## config.mk

```make
export PLATFORM = ihp-sg13g2
export DESIGN_NAME = pipe_hazard_ctrl
export DESIGN_NICKNAME = d
export VERILOG_FILES = /design/src/rtl/pipe_hazard_ctrl.sv
export SDC_FILE = /design/constraint.sdc
export NUM_CORES = 1
export LEC_CHECK = 0
export ABC_AREA = 1
export BUFFER_PORTS_ARGS = -buffer_cell sg13g2_buf_4
export CORE_UTILIZATION = 47
export CTS_BUF_LIST = sg13g2_buf_16
export CTS_CLUSTER_DIAMETER = 60
export CTS_CLUSTER_SIZE = 6
export DETAILED_ROUTE_END_ITERATION = 16
export GPL_TIMING_DRIVEN = 0
export PLACE_DENSITY = 0.73
export REMOVE_ABC_BUFFERS = 1
export SLEW_MARGIN = 20
export SYNTH_ARGS = -nofsm -noshare
export SYNTH_HDL_FRONTEND = slang
export SYNTH_SLANG_ARGS = --single-unit
export TNS_END_PERCENT = 5
```

## constraint.sdc

```tcl
create_clock -name clk -period 1.35 [get_ports clk]
set_input_delay 0.27 -clock clk [delete_from_list [all_inputs] [get_ports clk]]
set_output_delay 0.27 -clock clk [all_outputs]
set_load 0.01 [all_outputs]
```

## src/rtl/pipe_hazard_ctrl.sv

```systemverilog
// Stall/flush sequencer for the FD/DE/EM/MW pipeline: load-use interlock,
// data-memory wait freeze and E-stage redirect squash, plus a stall counter.
module pipe_hazard_ctrl #(
  parameter int REGNO    = 4,
  parameter int LOAD_LAT = 2,
  parameter int CNTW     = 16
) (
  input  logic             clk,
  input  logic             reset,
  input  logic [REGNO-1:0] src1Index_D,
  input  logic [REGNO-1:0] src2Index_D,
  input  logic             src1Used_D,
  input  logic             src2Used_D,
  input  logic [REGNO-1:0] destIndex_E,
  input  logic             regWrtEn_E,
  input  logic [1:0]       regFileMux_E,
  input  logic             noop_E,
  input  logic             redirect_E,
  input  logic             memBusy_M,
  output logic             pcWrtEn,
  output logic             fdWrtEn,
  output logic             deWrtEn,
  output logic             emWrtEn,
  output logic             mwWrtEn,
  output logic             fdNoop,
  output logic             deNoop,
  output logic             mwNoop,
  output logic [CNTW-1:0]  stallCycles
);

  typedef enum logic [1:0] {RUN, LSTALL, MWAIT} state_t;

  // Output pattern chosen this cycle; decoded into the enable/bubble pins below.
  typedef enum logic [2:0] {
    ACT_RESET,
    ACT_BUSY,
    ACT_REDIR,
    ACT_LOADSTALL,
    ACT_NORMAL
  } action_t;

  // Cycles spent in LSTALL after the first interlock cycle is LOAD_LAT-1.
  localparam logic [1:0] LCNT_INIT = (LOAD_LAT > 1) ? 2'(LOAD_LAT - 2) : 2'd0;

  state_t     state, state_n;
  state_t     ret_state, ret_state_n;
  state_t     eff_state;
  logic [1:0] lcnt, lcnt_n;
  action_t    action;
  logic       redir;
  logic       load_use;
  logic       src1_hit;
  logic       src2_hit;

  assign redir    = redirect_E & ~noop_E;
  assign src1_hit = src1Used_D & (src1Index_D == destIndex_E);
  assign src2_hit = src2Used_D & (src2Index_D == destIndex_E);
  assign load_use = regWrtEn_E & ~noop_E & (regFileMux_E == 2'b01) & (src1_hit | src2_hit);

  always_ff @(posedge clk) begin
    if (reset) begin
      state     <= RUN;
      ret_state <= RUN;
      lcnt      <= 2'd0;
    end else begin
      state     <= state_n;
      ret_state <= ret_state_n;
      lcnt      <= lcnt_n;
    end
  end

  // On release from MWAIT the controller behaves exactly as the state it left.
  always_comb begin
    state_n     = state;
    ret_state_n = ret_state;
    lcnt_n      = lcnt;
    action      = ACT_NORMAL;
    eff_state   = (state == MWAIT) ? ret_state : state;

    if (reset) begin
      action  = ACT_RESET;
      state_n = RUN;
    end else if (memBusy_M) begin
      action      = ACT_BUSY;
      state_n     = MWAIT;
      ret_state_n = eff_state;
    end else if (eff_state == LSTALL) begin
      action = ACT_LOADSTALL;
      if (lcnt == 2'd0) begin
        state_n = RUN;
      end else begin
        state_n = LSTALL;
        lcnt_n  = lcnt - 2'd1;
      end
    end else if (redir) begin
      action  = ACT_REDIR;
      state_n = RUN;
    end else if (load_use) begin
      action = ACT_LOADSTALL;
      if (LOAD_LAT > 1) begin
        state_n = LSTALL;
        lcnt_n  = LCNT_INIT;
      end else begin
        state_n = RUN;
      end
    end else begin
      action  = ACT_NORMAL;
      state_n = RUN;
    end
  end

  always_comb begin
    pcWrtEn = 1'b1;
    fdWrtEn = 1'b1;
    deWrtEn = 1'b1;
    emWrtEn = 1'b1;
    mwWrtEn = 1'b1;
    fdNoop  = 1'b0;
    deNoop  = 1'b0;
    mwNoop  = 1'b0;
    case (action)
      ACT_RESET: begin
        pcWrtEn = 1'b0;
        fdWrtEn = 1'b0;
        deWrtEn = 1'b0;
        emWrtEn = 1'b0;
        mwWrtEn = 1'b0;
        fdNoop  = 1'b1;
        deNoop  = 1'b1;
        mwNoop  = 1'b1;
      end
      ACT_BUSY: begin
        pcWrtEn = 1'b0;
        fdWrtEn = 1'b0;
        deWrtEn = 1'b0;
        emWrtEn = 1'b0;
        fdNoop  = 1'b1;
        deNoop  = 1'b1;
        mwNoop  = 1'b1;
      end
      ACT_REDIR: begin
        fdNoop = 1'b1;
        deNoop = 1'b1;
      end
      ACT_LOADSTALL: begin
        pcWrtEn = 1'b0;
        fdWrtEn = 1'b0;
        deNoop  = 1'b1;
      end
      default: begin
        pcWrtEn = 1'b1;
      end
    endcase
  end

  always_ff @(posedge clk) begin
    if (reset) begin
      stallCycles <= '0;
    end else if (!pcWrtEn && (stallCycles != {CNTW{1'b1}})) begin
      stallCycles <= stallCycles + 1'b1;
    end
  end

endmodule

```

==> results of run 1 <==
## worst max-delay path, delay by kind of cell, from the launching register on
family | cells | cell delay (ns)
flip-flops | 1 | 0.20
AO/OA/AOI/OAI | 1 | 0.05
AND/OR/NAND/NOR | 7 | 0.88
buffers and inverters | 4 | 0.33
## power by group through the flow
stage / registers [mW] / logic, mW / clock network [mW]
6_report: 0.903 / 0.145 / 0.758
5_1_grt: 0.903 / 0.159 / 0.788
4_1_cts: 0.902 / 0.140 / 0.765
3_5_place_dp: 0.908 / 0.134 / 0
3_3_place_gp: 0.908 / 0.127 / 0
2_1_floorplan: 0.908 / 0.0557 / 0
## placed cells by master, fill, tap and decap left out, drive strengths merged
master	n
inv	23
nand3	12
xor2	3
dfrbpq	22
tiehi	22
nand4	6
nand2	34
and2	1
nor2	23
buf	77
a21oi	17
xnor2	5
a21o	1
nand2b	6
nor3	6
nor2b	6
o21ai	7
## cell type report
class                           count  area share [%]
Clock inverter                      2           0.296
Sequential cell                    22            29.5
Timing Repair Buffer               72            24.3
Inverter                           21            3.45
Multi-Input combinational cell    127            32.0
Tie cell                           22            4.34
Clock buffer                        5            6.16
## synthesized netlist by cell type, drive strengths merged
cell / instances / area, µm²
a21o: 1 / 12.7
a21oi: 17 / 160
and2: 1 / 9.07
buf: 6 / 96.2
dfrbpq: 22 / 1080
inv: 21 / 120
nand2: 34 / 261
nand2b: 6 / 54.4
nand3: 12 / 109
nand4: 6 / 65.3
nor2: 23 / 167
nor2b: 6 / 54.4
nor3: 6 / 76.2
o21ai: 7 / 63.5
tiehi: 1 / 7.26
xnor2: 5 / 72.6
xor2: 3 / 43.5
## routing by layer
layer | vias to the layer above | global-route usage, %
Metal4 | 0 | 0.256
Metal3 | 45 | 10.4
Metal2 | 579 | 17.8
Metal5 | - | 0
Metal1 | 748 | -
## stage by stage
stage / utilization (%) / hold WS (ns) / worst slack, ns / instance area, µm²
5_1_grt: 75.6 / 0.323 / -0.383 / 3680
2_1_floorplan: - / 0.278 / -0.442 / 2510
3_5_place_dp: 65.8 / 0.303 / -0.593 / 3200
3_3_place_gp: 64.9 / 0.289 / -0.867 / 3160
6_report: 75.6 / 0.310 / -0.246 / 3680
4_1_cts: 73.3 / 0.310 / -0.344 / 3570
## state kept, by name, summed over array words and instances (netlist names)
register / cells
state: 2
lcnt: 2
stallCycles: 16
ret_state: 2
## what timing repair did
| action | CTS | global route |
|---|---|---|
| resized for setup | 10 | 9 |
| pin swaps | 7 | 13 |
| setup endpoints to repair | 18 | 20 |
| setup buffers | 14 | 8 |
## final timing paths
kind                       start              to  slack [ns]
setup / recovery  stallCycles[2]  stallCycles[0]       -0.25
setup reg to reg  stallCycles[2]  stallCycles[0]       -0.25
hold / removal      ret_state[0]    ret_state[0]        0.31
hold reg to reg     ret_state[0]    ret_state[0]        0.31
## cell families after synthesis
group | Yosys count
buf+inv | 27
other cells | 1
compound gates | 25
simple gates | 94
xor+xnor | 8
flops | 22
==> impl_metrics.yaml, run 1 <==
synthesis:
  synth_compound_area_share_pct: 9.63
  netlist_area_mm2: 0.00245
  ys_seq_area_share_pct: 44.0
  synth.distinct_cells: 23
  synth-simple-area-share_pct: 32.5
  syn_area_per_cell_um2: 13.8
  synth-xor-area-share_pct: 4.74
  synth_comb_area_leader: "simple AND/OR/NAND/NOR gates"
  synth_cells: 177
  synth_mux_area_share_pct: 0
  synth_seq_cells: 22
  yosysWarnings: 1
clock_network:
  htreeDepth: 2
  cts_tree: "done"
  clk_path_buf_depth: 2
  clk_latency_ns: 0.13
  postCtsHoldBufs: 0
  clkSlewWorstSetupHoldPaths_ns: 0.02
  cts-root-buf: "buf_16"
  clock-sinks: 22
  numCtsBuffers: 5
global_route:
  antenna_found_initial: 0
  grt_max_degree: 9
  grt_pass1_vias: 1355
  overflow: 0
  track_usage_pct: 6.87
  grt_pass1_wl_mm: 8.55
worst_setup_path:
  cp_slowest_cell: "dfrbpq_2"
  critPathLaunchType: "flip-flop"
  critical_path.cell_chain: "inv_4 > nor3_2 > nand4_1 > nor3_2 > nand4_1 > nor3_2 > nand3_1 > buf_4 > buf_8 > nand2_2 > buf_1 > a21oi_2"
  critPathMaxStageDelay_ns: 0.20
  crit_type: "flip-flop to flip-flop"
  critPathArrivalTime_ns: 1.61
  crit_fanout: 8
  path_common_cell: "nor3_2"
  end_kind: "flip-flop"
  r2r_cells: 12
  worstPathRequired_ns: 1.36
detailed_routing:
  routedWlPerCell_um: 20.0
  wl_metal2_mm: 3.01
  routed-via-count: 1372
  drt-total-wl_mm: 5.42
  drtIter0Drc: 73
  antenna_left: 0
  metal4_length_um: 246
  drc: 0
  wl_metal3_mm: 2.17
  drt_first_pass_iters: 4
  highest_layer: "Metal4"
  avgViaCountPerCell: 5.06
power:
  p_sw_uw: 288
  power_frac_seq_pct: 50.0
  p_per_area_mw_per_mm2: 491
  sw_frac_of_total_pct: 16.0
  p_comb_share_pct: 8.0
  finalPower_mw: 1.81
  p_clk_share_pct: 42.0
  ir_drop_uv: 8150
  power_leakage_nw: 104
  cellInternalPower_mw: 1.52
timing:
  min_period_over_period_pct: 118
  rsz0062_at_grt: "yes"
  finalMaxSlewViolations: 0
  fmax_mhz: 626
  finalHoldViolations: 0
  relSlewSlack_pct: 90.4
  tightest_slew_ns: 0.240
  setup_ws_ns: -0.246
  layout_min_cycle_time_ns: 1.60
  setup_viol: 18
  drv_fanout: 0
  final.setup.tns_ns: -3.43
  finalClockSkew_ns: 0.00163
run_status:
  status: "complete, but fails checks"
  violations: "negative setup slack"
worst_hold_path:
  hold_depth: 1
  holdCritPathClass: "flip-flop to flip-flop"
run:
  max_cap_viol_count: 0
placement:
  routabilityCongestion: 0.575
  dp_hpwl_mm: 4.07
  portBuffers: 45
  dp_cells: 243
final_layout:
  syn_to_final_growth_pct: 50.2
  fin_cells: 271
  multi_input_area_mm2: 0.00118
  drive_above_1_share_pct: 28.4
  regArea_mm2: 0.00109
  fillers: 218
  antennaDiodeCount: 0
  nets: 293
die:
  tap_cells: 0
  dieArea_mm2: 0.0115
  ios: 46
  rows: 18
  die_w_um: 107
  core-area_mm2: 0.00487
  floorplan.initialDensity_pct: 50.3
  die-height_um: 107
No activity file was read; power rests on OpenSTA's default activity.
==> inputs of run 2 (changes only) <==
--- a/config.mk
+++ b/config.mk
@@ -7,6 +7,7 @@
 export LEC_CHECK = 0
 export ABC_AREA = 1
 export BUFFER_PORTS_ARGS = -buffer_cell sg13g2_buf_4
+export CORE_MARGIN = 20
 export CORE_UTILIZATION = 47
 export CTS_BUF_LIST = sg13g2_buf_16
 export CTS_CLUSTER_DIAMETER = 60
==> run 2 against run 1 <==
The run still ends with negative setup slack unresolved. Final area up 0.79%. Die area up 9.5%. Maximum frequency decreased by 2.4%. Clock power shrank 0.9%. Utilization grew 0.088 points. Sequential cell count unchanged. Non-clock buffer count grew 1. Register-to-register slack got worse by 0.04 ns. Hold slack worse by 0.014 ns. Critical path type unchanged. Highest routed layer unchanged.
==> impl_metrics.yaml, run 2 (same netlist as run 1, synthesis figures left out) <==
worst_setup_path:
  crit_end: "stallCycles[0]"
  critPathLaunchType: "flip-flop"
  cp_slowest_cell: "dfrbpq_2"
  end_kind: "flip-flop"
  path_depth: 13
  regToRegSetupSlack_ns: -0.28
  crit_type: "flip-flop to flip-flop"
  cp_num_buf_inv: 5
  critPathTopFamily: "simple AND/OR/NAND/NOR gates"
  worstSetupStartpoint: "stallCycles[2]"
  critPathArrivalTime_ns: 1.65
  r2r_cells: 13
  critical_path.cell_chain: "inv_2 > nor3_2 > nand4_1 > buf_2 > nor3_2 > nand4_1 > nor3_2 > nand3_1 > buf_2 > buf_8 > nand2_2 > buf_2 > a21oi_2"
  r2r_start: "stallCycles[2]"
  r2r_end: "stallCycles[0]"
  worstPathRequired_ns: 1.36
  crit_fanout: 8
  critPathMaxStageDelay_ns: 0.20
detailed_routing:
  drc: 0
  drtIter0Drc: 63
  wl_metal2_mm: 3.10
  avgViaCountPerCell: 5.08
  routedWlPerCell_um: 20.5
  routed-via-count: 1383
  metal4_length_um: 124
  drt_first_pass_iters: 4
  wl_metal3_mm: 2.35
  drt-total-wl_mm: 5.57
  antenna_left: 0
clock_network:
  clock-sinks: 22
  htreeDepth: 2
  numCtsBuffers: 5
  cts-root-buf: "buf_16"
  clk_path_buf_depth: 2
  clk_latency_ns: 0.13
  cts_tree: "done"
  clkSlewWorstSetupHoldPaths_ns: 0.02
timing:
  layout_min_cycle_time_ns: 1.63
  fmax_mhz: 612
  min_period_over_period_pct: 121
  drv_fanout: 0
  rsz0062_at_grt: "yes"
  finalClockSkew_ns: 0.00111
  finalMaxSlewViolations: 0
  setup_ws_ns: -0.285
  setup_viol: 18
  tightest_slew_ns: 0.232
  final.setup.tns_ns: -3.94
  finalHoldViolations: 0
  relSlewSlack_pct: 90.8
placement:
  placed_area_mm2: 0.00320
  dp_cells: 243
  routabilityCongestion: 0.559
  dp_hpwl_mm: 4.18
  portBuffers: 45
final_layout:
  largest_reg_flops: 16
  final_area_mm2: 0.00371
  final_cell_mix: "45 x buf_4, 22 x tiehi, 21 x nand2_1, 21 x buf_1, 20 x nor2_1"
  top_register: "stallCycles"
  nets: 294
  antennaDiodeCount: 0
  syn_to_final_growth_pct: 51.4
  drive_above_1_share_pct: 32.7
  fin_cells: 272
  final_common_cell: "buf_4"
die:
  core-area_mm2: 0.00490
  tap_cells: 0
  dieArea_mm2: 0.0126
  rows: 18
  die-height_um: 112
  ios: 46
  floorplan.initialDensity_pct: 50.0
  die_w_um: 112
power:
  p_sw_uw: 284
  p_per_area_mw_per_mm2: 486
  p_comb_share_pct: 8.2
  finalPower_mw: 1.80
  p_clk_share_pct: 41.6
  power_leakage_nw: 107
  cellInternalPower_mw: 1.52
  power_frac_seq_pct: 50.1
  sw_frac_of_total_pct: 15.8
  ir_drop_uv: 5030
global_route:
  grt_pass1_wl_mm: 8.73
  grt_max_degree: 9
  antenna_found_initial: 0
  overflow: 0
  track_usage_pct: 6.24
  grt_pass1_vias: 1407
run:
  max_cap_viol_count: 0
run_status:
  status: "complete, but fails checks"
  violations: "negative setup slack"
worst_hold_path:
  holdCritPathClass: "flip-flop to flip-flop"
  hold_path.startpoint: "ret_state[1]"
-- run 2: worst min path at each step --
stage / cells past startpoint / slack, ns / end
2_1_floorplan: 2 / 0.28 / ret_state[1]
3_3_place_gp: 2 / 0.29 / stallCycles[15]
3_5_place_dp: 2 / 0.29 / ret_state[1]
4_1_cts: 2 / 0.30 / ret_state[1]
5_1_grt: 2 / 0.32 / stallCycles[15]
6_report: 2 / 0.30 / ret_state[1]
-- run 2: worst reg2reg max path, delay by kind of cell (launching register included) --
| kind | cells | stage delay (ns) |
|---|---|---|
| AND/OR/NAND/NOR | 7 | 0.80 |
| buffers and inverters | 5 | 0.46 |
| flip-flops | 1 | 0.20 |
| AO/OA/AOI/OAI | 1 | 0.05 |
-- run 2: cell type report --
| type | count | area, µm² |
|---|---|---|
| clock buffer | 5 | 227 |
| clock inverter | 2 | 10.9 |
| fill | 205 | 1190 |
| inverter | 21 | 129 |
| multi-input combinational | 127 | 1210 |
| sequential | 22 | 1090 |
| tie | 22 | 160 |
| timing repair buffer | 73 | 884 |
-- run 2: stage by stage --
| stage | util (%) | setup slack, ns | hold WS, ns |
|---|---|---|---|
| after floorplan | - | -0.442 | 0.278 |
| after global placement | 64.5 | -0.850 | 0.290 |
| after detailed placement | 65.4 | -0.753 | 0.295 |
| after CTS | 73.6 | -0.300 | 0.301 |
| after global routing | 75.7 | -0.355 | 0.319 |
| final | 75.7 | -0.285 | 0.296 |
-- run 2: power by group through the flow --
stage	clock [mW]	combinational [mW]	sequential [mW]
final	0.751	0.149	0.903
after global routing	0.782	0.163	0.904
after CTS	0.756	0.140	0.903
after detailed placement	0	0.133	0.908
after global placement	0	0.128	0.908
after floorplan	0	0.0557	0.908
-- run 2: timing repair --
| item | in CTS | in global routing |
|---|---|---|
| endpoints found under the setup margin | 18 | 19 |
| gates resized for setup | 15 | 16 |
| pin swaps | 7 | 9 |
| setup buffers | 16 | 7 |
| hold buffers | 0 | 0 |
-- run 2: metal layers --
layer | vias to the layer above | share of wire [%] | global-route usage, %
Metal1 | 753 | - | -
Metal2 | 593 | 56 | 16.2
Metal3 | 37 | 42 | 9.65
Metal4 | 0 | 2.2 | 0
Metal5 | - | 0 | 0
==> inputs of run 3 (changes only) <==
--- a/config.mk
+++ b/config.mk
@@ -20,4 +20,3 @@
 export SYNTH_ARGS = -nofsm -noshare
 export SYNTH_HDL_FRONTEND = slang
 export SYNTH_SLANG_ARGS = --single-unit
-export TNS_END_PERCENT = 5
==> run 3 against run 2 <==
The flow still finishes with violations (negative setup slack). Non-clock buffer count increased by 12. Clock skew up 0.00073 ns. Total power rose by 1.2%. Final area increased by 6.3%. First-iteration DRC count rose by 120%. Wire length rose by 9.9%. Final cell count increased by 4.4%. Critical path depth stayed put. Via count increased by 7.5%. Sequential share of layout area is 1.7 points lower. Critical endpoint unchanged. Largest cell class unchanged. Largest power group unchanged.
==> impl_metrics.yaml, run 3 (same netlist as run 1, synthesis figures left out) <==
detailed_routing:
  avgViaCountPerCell: 5.24
  drt-total-wl_mm: 6.12
  drt_first_pass_iters: 4
  routedWlPerCell_um: 21.6
  drc: 0
  antenna_left: 0
  routed-via-count: 1487
  drtIter0Drc: 138
timing:
  min_period_over_period_pct: 122
  relSlewSlack_pct: 91.2
  finalClockSkew_ns: 0.00184
  tightest_slew_ns: 0.222
  fmax_mhz: 609
  layout_min_cycle_time_ns: 1.64
  finalHoldViolations: 0
  drv_fanout: 0
  rsz0062_at_grt: "yes"
  setup_viol: 19
  fin_hold_ws_ns: 0.297
  finalMaxSlewViolations: 0
  setup_ws_ns: -0.291
worst_setup_path:
  critPathArrivalTime_ns: 1.65
  worstPathRequired_ns: 1.36
  cp_slowest_cell: "dfrbpq_2"
  crit_type: "flip-flop to flip-flop"
  critPathTopFamily: "simple AND/OR/NAND/NOR gates"
  cp_num_buf_inv: 5
  critical_path.cell_chain: "inv_2 > nor3_2 > nand4_1 > buf_2 > nor3_2 > nand4_1 > nor3_2 > nand3_1 > buf_2 > buf_8 > nand2_2 > buf_2 > a21oi_2"
  end_kind: "flip-flop"
  crit_fanout: 8
  critPathLaunchType: "flip-flop"
  critPathMaxStageDelay_ns: 0.19
power:
  p_sw_uw: 293
  finalPower_mw: 1.82
  p_clk_share_pct: 41.3
  p_comb_share_pct: 9.1
  cellInternalPower_mw: 1.53
  power_frac_seq_pct: 49.5
  power_leakage_nw: 98.2
  sw_frac_of_total_pct: 16.0
  ir_drop_uv: 3010
  p_per_area_mw_per_mm2: 463
placement:
  dp_cells: 243
  dp_hpwl_mm: 4.18
  portBuffers: 45
  routabilityCongestion: 0.559
  placed_area_mm2: 0.00320
global_route:
  overflow: 0
  track_usage_pct: 6.57
  grt_pass1_wl_mm: 9.19
  antenna_found_initial: 0
  grt_max_degree: 9
  grt_pass1_vias: 1467
clock_network:
  cts-root-buf: "buf_16"
  clk_latency_ns: 0.13
  cts_tree: "done"
  clock-sinks: 22
  clkSlewWorstSetupHoldPaths_ns: 0.02
  numCtsBuffers: 5
  htreeDepth: 2
  clk_path_buf_depth: 2
final_layout:
  antennaDiodeCount: 0
  drive_above_1_share_pct: 37.7
  fillers: 189
  syn_to_final_growth_pct: 60.9
  fin_util_pct: 80.4
  final_common_cell: "buf_4"
  fin_cells: 284
  nets: 306
  multi_input_area_mm2: 0.00127
  regArea_mm2: 0.00109
  final_area_mm2: 0.00394
  top_register: "stallCycles"
  final_cell_mix: "42 x buf_4, 30 x buf_1, 22 x tiehi"
  largest_reg_flops: 16
die:
  core-area_mm2: 0.00490
  die-height_um: 112
  die_w_um: 112
  floorplan.initialDensity_pct: 50.0
  tap_cells: 0
  dieArea_mm2: 0.0126
  rows: 18
  ios: 46
run_status:
  status: "complete, but fails checks"
  violations: "negative setup slack"
run:
  max_cap_viol_count: 0
worst_hold_path:
  holdCritPathClass: "flip-flop to flip-flop"
[run 3: what timing repair did]
item                       CTS  global route
pin swaps                    9            11
setup endpoints to repair   18            22
hold buffers                 0             0
setup buffers               28            14
hold endpoints to repair     0             0
resized for setup           28            28
[run 3: worst paths after layout]
kind              slack (ns)      startpoint        endpoint  depth (start not counted)
hold reg to reg         0.30    ret_state[1]    ret_state[1]                          2
setup / recovery       -0.29  stallCycles[2]  stallCycles[0]                         13
setup reg to reg       -0.29  stallCycles[2]  stallCycles[0]                         13
hold / removal          0.30    ret_state[1]    ret_state[1]                          2
[run 3: worst register-to-register path, stage delays in order, from the launching register on]
cell and delay (ns):
dfrbpq_2 0.19, inv_2 0.04, nor3_2 0.11, nand4_1 0.12
buf_2 0.12, nor3_2 0.09, nand4_1 0.15, nor3_2 0.12
nand3_1 0.12, buf_2 0.12, buf_8 0.08, nand2_2 0.10
buf_2 0.12, a21oi_2 0.05
[run 3: power by group through the flow]
stage | logic, mW | registers [mW] | clock network [mW]
2_1_floorplan | 0.0557 | 0.908 | 0
3_3_place_gp | 0.128 | 0.908 | 0
3_5_place_dp | 0.133 | 0.908 | 0
4_1_cts | 0.151 | 0.903 | 0.756
5_1_grt | 0.180 | 0.904 | 0.786
6_report | 0.166 | 0.903 | 0.754
[run 3: per-layer routing]
layer | up-vias | track usage, % | routed length [µm]
Metal5 | - | 0 | 0
Metal3 | 38 | 9.85 | 2560
Metal2 | 674 | 17.4 | 3390
Metal1 | 775 | - | -
Metal4 | 0 | 0 | 177
[run 3: per-stage QoR]
step	setup WS, ns	setup TNS (ns)
after floorplan	-0.442	-5.90
after global placement	-0.850	-11.79
after detailed placement	-0.753	-10.30
after CTS	-0.298	-4.28
after global routing	-0.367	-5.76
final	-0.291	-4.10
[run 3: layout make-up]
cell class	instances	share of cell area [%]
tie cells	22	4.05
clock buffers	5	5.76
inverters	21	3.36
flip-flops and latches	22	27.5
clock inverters	2	0.276
multi-input cells	127	32.3
repair buffers	85	26.7
